--- src/rtl/uart_tx_serializer_if.sv ---
// Host-side bus of the UART transmit serializer.
// Signals:
//   Select  [2:0]           baud select, latched when a frame is accepted
//   TxStart                 level-sensitive send request, acted on only while idle
//   TxData  [DATA_BITS-1:0] byte to send, latched when a frame is accepted
//   Tx                      serial line, idles high
//   Busy                    high from the accept cycle through the last stop bit
//   Done                    one-cycle pulse when a frame completes
// Modports: master = host/command logic, slave = serializer.
interface uart_tx_serializer_if #(
    parameter int DATA_BITS = 8
);
    logic [2:0]           Select;
    logic                 TxStart;
    logic [DATA_BITS-1:0] TxData;
    logic                 Tx;
    logic                 Busy;
    logic                 Done;

    modport master (
        output Select, TxStart, TxData,
        input  Tx, Busy, Done
    );

    modport slave (
        input  Select, TxStart, TxData,
        output Tx, Busy, Done
    );
endinterface

--- src/rtl/uart_tx_serializer.sv ---
// UART transmit serializer: start bit, LSB-first data, optional parity,
// STOP_BITS stop bits. Bit period comes from the same 3-bit Select baud
// table used by the receiver and is timed by an internal 15-bit counter.
// Ports:
//   Clk  system clock
//   Rst  synchronous, active-high reset
//   bus  uart_tx_serializer_if.slave (Select, TxStart, TxData in; Tx, Busy, Done out)
// Parameters: DATA_BITS (5..8), STOP_BITS (1 or 2), PARITY_ODD (0 even, 1 odd).
// Build option: define UART_TX_PARITY_EN to insert a parity bit after the data.
module uart_tx_serializer #(
    parameter int DATA_BITS  = 8,
    parameter int STOP_BITS  = 1,
    parameter int PARITY_ODD = 0
) (
    input logic                 Clk,
    input logic                 Rst,
    uart_tx_serializer_if.slave bus
);

    if (DATA_BITS < 5 || DATA_BITS > 8) begin : g_bad_data_bits
        $error("uart_tx_serializer: DATA_BITS must be 5..8");
    end
    if (STOP_BITS != 1 && STOP_BITS != 2) begin : g_bad_stop_bits
        $error("uart_tx_serializer: STOP_BITS must be 1 or 2");
    end
    if (PARITY_ODD != 0 && PARITY_ODD != 1) begin : g_bad_parity_odd
        $error("uart_tx_serializer: PARITY_ODD must be 0 or 1");
    end

    typedef enum logic [2:0] {
        IDLE,
        START,
        DATA,
`ifdef UART_TX_PARITY_EN
        PARITY,
`endif
        STOP
    } state_t;

    localparam logic [2:0] LAST_DATA = 3'(DATA_BITS - 1);
    localparam logic [2:0] LAST_STOP = 3'(STOP_BITS - 1);

    state_t               state;
    logic [14:0]          cnt;      // counts 0..P-1 within a bit
    logic [14:0]          per_m1;   // P-1 for the latched Select
    logic [2:0]           bitcnt;   // data bit index, reused as stop bit index
    logic [DATA_BITS-1:0] sh;       // remaining data bits, LSB next
`ifdef UART_TX_PARITY_EN
    logic                 parbit;
`endif

    // Storing P-1 lets the end-of-bit test be a plain equality.
    function automatic logic [14:0] period_m1(input logic [2:0] s);
        case (s)
            3'b000:  return 15'd299;
            3'b001:  return 15'd20832;
            3'b010:  return 15'd10415;
            3'b011:  return 15'd5207;
            3'b100:  return 15'd2603;
            3'b101:  return 15'd199;
            3'b110:  return 15'd867;
            default: return 15'd99;
        endcase
    endfunction

    always_ff @(posedge Clk) begin
        if (Rst) begin
            state    <= IDLE;
            cnt      <= '0;
            per_m1   <= '0;
            bitcnt   <= '0;
            sh       <= '0;
`ifdef UART_TX_PARITY_EN
            parbit   <= 1'b0;
`endif
            bus.Tx   <= 1'b1;
            bus.Busy <= 1'b0;
            bus.Done <= 1'b0;
        end else begin
            bus.Done <= 1'b0;
            if (state == IDLE) begin
                if (bus.TxStart) begin
                    sh       <= bus.TxData;
                    per_m1   <= period_m1(bus.Select);
`ifdef UART_TX_PARITY_EN
                    parbit   <= (PARITY_ODD != 0) ? ~^bus.TxData : ^bus.TxData;
`endif
                    cnt      <= '0;
                    bitcnt   <= '0;
                    bus.Tx   <= 1'b0;
                    bus.Busy <= 1'b1;
                    state    <= START;
                end
            end else if (cnt != per_m1) begin
                cnt <= cnt + 15'd1;
            end else begin
                cnt <= '0;
                case (state)
                    START: begin
                        bus.Tx <= sh[0];
                        sh     <= sh >> 1;
                        bitcnt <= '0;
                        state  <= DATA;
                    end
                    DATA: begin
                        if (bitcnt == LAST_DATA) begin
                            bitcnt <= '0;
`ifdef UART_TX_PARITY_EN
                            bus.Tx <= parbit;
                            state  <= PARITY;
`else
                            bus.Tx <= 1'b1;
                            state  <= STOP;
`endif
                        end else begin
                            bus.Tx <= sh[0];
                            sh     <= sh >> 1;
                            bitcnt <= bitcnt + 3'd1;
                        end
                    end
`ifdef UART_TX_PARITY_EN
                    PARITY: begin
                        bus.Tx <= 1'b1;
                        state  <= STOP;
                    end
`endif
                    STOP: begin
                        if (bitcnt == LAST_STOP) begin
                            bitcnt   <= '0;
                            bus.Busy <= 1'b0;
                            bus.Done <= 1'b1;
                            state    <= IDLE;
                        end else begin
                            bitcnt <= bitcnt + 3'd1;
                        end
                    end
                    default: begin
                        bus.Tx   <= 1'b1;
                        bus.Busy <= 1'b0;
                        state    <= IDLE;
                    end
                endcase
            end
        end
    end

endmodule

--- src/flat_wrapper.sv ---
// flat-port wrapper written by rule: the top's interface ports become plain ports
module uart_tx_serializer_flat 
#(
    parameter int DATA_BITS  = 8,
    parameter int STOP_BITS  = 1,
    parameter int PARITY_ODD = 0
)
  (Clk, Rst, bus_Select, bus_TxStart, bus_TxData, bus_Tx, bus_Busy, bus_Done);
  uart_tx_serializer_if #(.DATA_BITS(DATA_BITS)) bus_i ();
  input logic Clk;
  input logic Rst;
  input wire logic [$bits(bus_i.Select)-1:0] bus_Select;
  input wire logic [$bits(bus_i.TxStart)-1:0] bus_TxStart;
  input wire logic [$bits(bus_i.TxData)-1:0] bus_TxData;
  output wire logic [$bits(bus_i.Tx)-1:0] bus_Tx;
  output wire logic [$bits(bus_i.Busy)-1:0] bus_Busy;
  output wire logic [$bits(bus_i.Done)-1:0] bus_Done;
  assign bus_i.Select = bus_Select;
  assign bus_i.TxStart = bus_TxStart;
  assign bus_i.TxData = bus_TxData;
  assign bus_Tx = bus_i.Tx;
  assign bus_Busy = bus_i.Busy;
  assign bus_Done = bus_i.Done;
  uart_tx_serializer #(.DATA_BITS(DATA_BITS), .STOP_BITS(STOP_BITS), .PARITY_ODD(PARITY_ODD)) u_core (.Clk(Clk), .Rst(Rst), .bus(bus_i));
endmodule
--- config.mk ---
export PLATFORM = ihp-sg13g2
export DESIGN_NAME = uart_tx_serializer_flat
export DESIGN_NICKNAME = d
export VERILOG_FILES = /design/src/rtl/uart_tx_serializer_if.sv /design/src/rtl/uart_tx_serializer.sv /design/src/flat_wrapper.sv
export SDC_FILE = /design/constraint.sdc
export NUM_CORES = 1
export LEC_CHECK = 0
export BUFFER_PORTS_ARGS = -buffer_cell sg13g2_buf_4
export CORE_AREA = 20 20 113 116
export DETAILED_ROUTE_END_ITERATION = 8
export DIE_AREA = 0 0 133 136
export PLACE_DENSITY_LB_ADDON = 0.05
export SLEW_MARGIN = 15
export SYNTH_ARGS = -nofsm -noshare
export SYNTH_HDL_FRONTEND = slang
export SYNTH_SLANG_ARGS = --single-unit
--- constraint.sdc ---
create_clock -name Clk -period 1.4 [get_ports Clk]
set_input_delay 0.21 -clock Clk [delete_from_list [all_inputs] [get_ports Clk]]
set_output_delay 0.21 -clock Clk [all_outputs]
set_load 0.03 [all_outputs]
==> results.json <==
{
  "outcome": "finished, final reports clean",
  "finalSetupViolations": 0,
  "cts-hold-fix-buffers": 0,
  "routed_via_density": 6.099,
  "yosys_most_used_dff": "sg13g2_dfrbpq_1",
  "multiplexer_fraction_of_the_synthesized_cell_area": 0.03002,
  "finalWeightedCongestion": 0.4759,
  "first_global_vias": 2486,
  "synthXorXnorAreaFrac": 0.05147,
  "detail_route.first_pass.iterations": 4,
  "die_h_um": 136,
  "vdd_drop_max_uv": 7513,
  "period_minus_slack_ns": 1.357,
  "critPathMaxStageDelay_ns": 0.22,
  "arrival_ns": 1.44,
  "cts-buffers-inserted": 9,
  "startpoint_type": "register",
  "place_inst": 394,
  "pwr_density_cell_mw_per_mm2": 483.1,
  "crit_required_ns": 1.49,
  "num_rows": 24,
  "tritoncts": "built",
  "io_buffers": 16,
  "final.fill_count": 413,
  "dp_hpwl_um": 7152,
  "critPathSlowestCell": "sg13g2_and4_2",
  "synth.ff_latch_count": 44,
  "maxSlewHeadroom": 0.8677,
  "tapCellCount": 0,
  "ios": 17,
  "worstPathCellList": "xor2_1 -> nor4_2 -> buf_1 -> and4_2 -> o21ai_1 -> buf_4 -> buf_1 -> a221oi_1",
  "reg_to_reg_start": "u_core.cnt[11]",
  "totalWireLength_um": 9333,
  "floorplan.die_area_mm2": 0.01809,
  "fmax_mhz": 736.8,
  "hold_viol": 0,
  "netlist_instances": 321,
  "fin_worst_skew_ns": 0.007553,
  "antenna_cells_inserted": 0,
  "worst-path-max-fanout": 7,
  "cts_buffer_depth": 2,
  "area_growth_pct": 15.69,
  "fin_nets": 427,
  "proportion_of_synthesized_chip_area_in_sequential_cells": 0.4246,
  "final_max_slew_viol_count": 0,
  "fanout_violations": 0,
  "synthDistinctLibCells": 35,
  "final_critical_path_setup_slack_ns": 0.04285,
  "grt_start_max_net_pins": 9,
  "power_mw": 2.837,
  "worstSkewPairLatency_ns": 0.23,
  "synth_comb_area_leader": "simple AND/OR/NAND/NOR gates",
  "worstReg2RegEnd": "u_core.sh[6]",
  "yosysWarnings": 1,
  "min-delay-path-class": "input port to register",
  "stdcell_count": 415,
  "detail_route.wl_per_cell_um": 22.49,
  "r2r_slack_ns": 0.04,
  "cp_dominant_cell_by_count": "sg13g2_buf_1",
  "fin_crit_sh": 0.9694,
  "grt_util_all_layers": 0.07394,
  "cp_class": "register to register",
  "globalRoute.totalOverflow": 0,
  "number_of_clock_sinks_seen_by_cts": 44,
  "detailroute.via_count": 2531,
  "syn-cell-area_mm2": 0.005077,
  "p_leak_nw": 185.9,
  "chipWidth_um": 133,
  "final_antenna_net_count": 0,
  "timing.critical_path.to": "u_core.sh[6]",
  "dr.first_iter.drc_count": 267,
  "area_fraction_in_compound_gates_after_synthesis": 0.1408,
  "critical_path.startpoint": "u_core.cnt[11]",
  "wire_length_of_the_first_global_routing_pass_um": 15060,
  "end_kind": "register",
  "drt_drc_violations_left": 0,
  "timing_worst_slew_pin_value_ns": 0.3317,
  "layout_cell_share_with_drive_strength_beyond_1": 0.1181,
  "synth_simple_gate_area_frac": 0.2809,
  "number_of_antenna_violations_at_the_first_check_in_global_routing": 0,
  "preCtsSetupSlack_ns": 0.01419,
  "drv.max_cap_violation_count": 0,
  "starting_density": 0.6041,
  "syn_area_per_cell_um2": 15.82,
  "cts_root_buf": "sg13g2_buf_4",
  "ctsHtreeMaxLevel": 3,
  "reg2regPathDepth": 8,
  "core_region_area_mm2": 0.008404,
  "path_clk_slew_ns": 0.05
}
-- state kept, by name, indices dropped and copies added (netlist names) --
name and cells:
u_core.bitcnt 3, u_core.bus.Busy 1, u_core.bus.Done 1, u_core.bus.Tx 1
u_core.cnt 15, u_core.per_m1 13, u_core.sh 8, u_core.state 2
-- kinds of logic (layout without fill, tap and decap cells) --
group | count (synthesis) | after routing
AOI/OAI and AO/OA | 67 | 67
muxes | 8 | 8
xor gates and xnor gates | 18 | 18
DFF | 44 | 44
and+or+nand+nor | 152 | 152
other | 1 | 44
buffers and inverters | 31 | 82
-- layout make-up --
cell class                 count  area [um2]  share of cell area
clock buffer                   9       130.6             0.02224
timing repair buffer          59       626.0              0.1066
clock inverter                 4       21.77            0.003707
tie                           44       319.3             0.05437
multi-input combinational    245        2555              0.4350
inverter                      10       58.06            0.009886
sequential                    44        2163              0.3682
-- synthesized netlist by cell type (all sizes together), types with 10 or more instances --
library cell	instances	area, um2
nand2	25	181.4
buf	21	301.2
xor2	16	232.2
inv	10	58.06
dfrbpq	44	2156
nor2	28	206.8
nor3	19	172.4
a21oi	25	226.8
o21ai	15	136.1
a221oi	10	145.2
a21o	12	152.4
and2	17	154.2
nor4	17	217.7
-- metal layers --
layer / wire [um] / share of wire / global-route usage
Metal5: 0 / 0 / 0
Metal4: 560 / 0.060 / 0
Metal3: 4132 / 0.44 / 0.1186
Metal2: 4640 / 0.50 / 0.1866
-- critical path, delay by kind of cell, from the launching register on --
kind | cells | cell delay [ns]
flip-flops | 1 | 0.21
AO/OA/AOI/OAI | 2 | 0.22
AND/OR/NAND/NOR | 2 | 0.37
XOR/XNOR | 1 | 0.13
buffers and inverters | 3 | 0.29
-- what timing repair did --
item                                    in CTS  in global routing
resized for setup                            0                  6
setup buffers                                0                  8
endpoints found under the setup margin       0                 18
-- per-stage QoR --
stage / hold WS (ns) / util / instance area [um2] / setup TNS, ns
after floorplan: 0.2810 / - / 5389 / 0
after global placement: 0.3007 / 0.6712 / 5641 / 0
after detailed placement: 0.3087 / 0.6712 / 5641 / 0
after CTS: 0.1883 / 0.6893 / 5793 / 0
after global routing: 0.1810 / 0.6988 / 5873 / -0.04502
final: 0.1971 / 0.6988 / 5873 / 0
-- placed cells by master (no fill, tap or decap), types with 4 or more instances in the layout --
| master | synthesis | routed |
|---|---|---|
| sg13g2_a21o_1 | 12 | 12 |
| sg13g2_a21oi_1 | 25 | 25 |
| sg13g2_a221oi_1 | 10 | 10 |
| sg13g2_a22oi_1 | 5 | 5 |
| sg13g2_and2_1 | 17 | 17 |
| sg13g2_buf_1 | 7 | 34 |
| sg13g2_buf_4 | 4 | 29 |
| sg13g2_dfrbpq_1 | 44 | 40 |
| sg13g2_dfrbpq_2 | 0 | 4 |
| sg13g2_inv_1 | 8 | 12 |
| sg13g2_mux2_1 | 4 | 4 |
| sg13g2_mux2_2 | 4 | 4 |
| sg13g2_nand2_1 | 25 | 25 |
| sg13g2_nand3_1 | 8 | 8 |
| sg13g2_nor2_1 | 27 | 27 |
| sg13g2_nor2b_1 | 7 | 7 |
| sg13g2_nor3_1 | 19 | 19 |
| sg13g2_nor4_1 | 14 | 14 |
| sg13g2_o21ai_1 | 15 | 15 |
| sg13g2_or2_1 | 8 | 8 |
| sg13g2_or3_1 | 8 | 8 |
| sg13g2_tiehi | 1 | 44 |
| sg13g2_xor2_1 | 16 | 16 |
-- where the power goes --
part	internal [mW]	total (mW)	switching [mW]
logic	0.210	0.473	0.263
clock network	0.245	0.531	0.286
registers	1.79	1.83	0.0417
total	2.25	2.84	0.591
-- worst min-delay path by stage --
stage / start / end / depth (start not counted) / slack [ns]
after floorplan: u_core.per_m1[9] / u_core.per_m1[9] / 2 / 0.28
after global placement: u_core.per_m1[13] / u_core.per_m1[13] / 2 / 0.30
after detailed placement: u_core.bus.Tx / u_core.bus.Tx / 2 / 0.31
after CTS: bus_Select[0] / u_core.per_m1[10] / 3 / 0.19
after global routing: bus_Select[0] / u_core.per_m1[10] / 3 / 0.18
final: bus_Select[0] / u_core.per_m1[10] / 3 / 0.20
(Power assumes the default switching activity.)
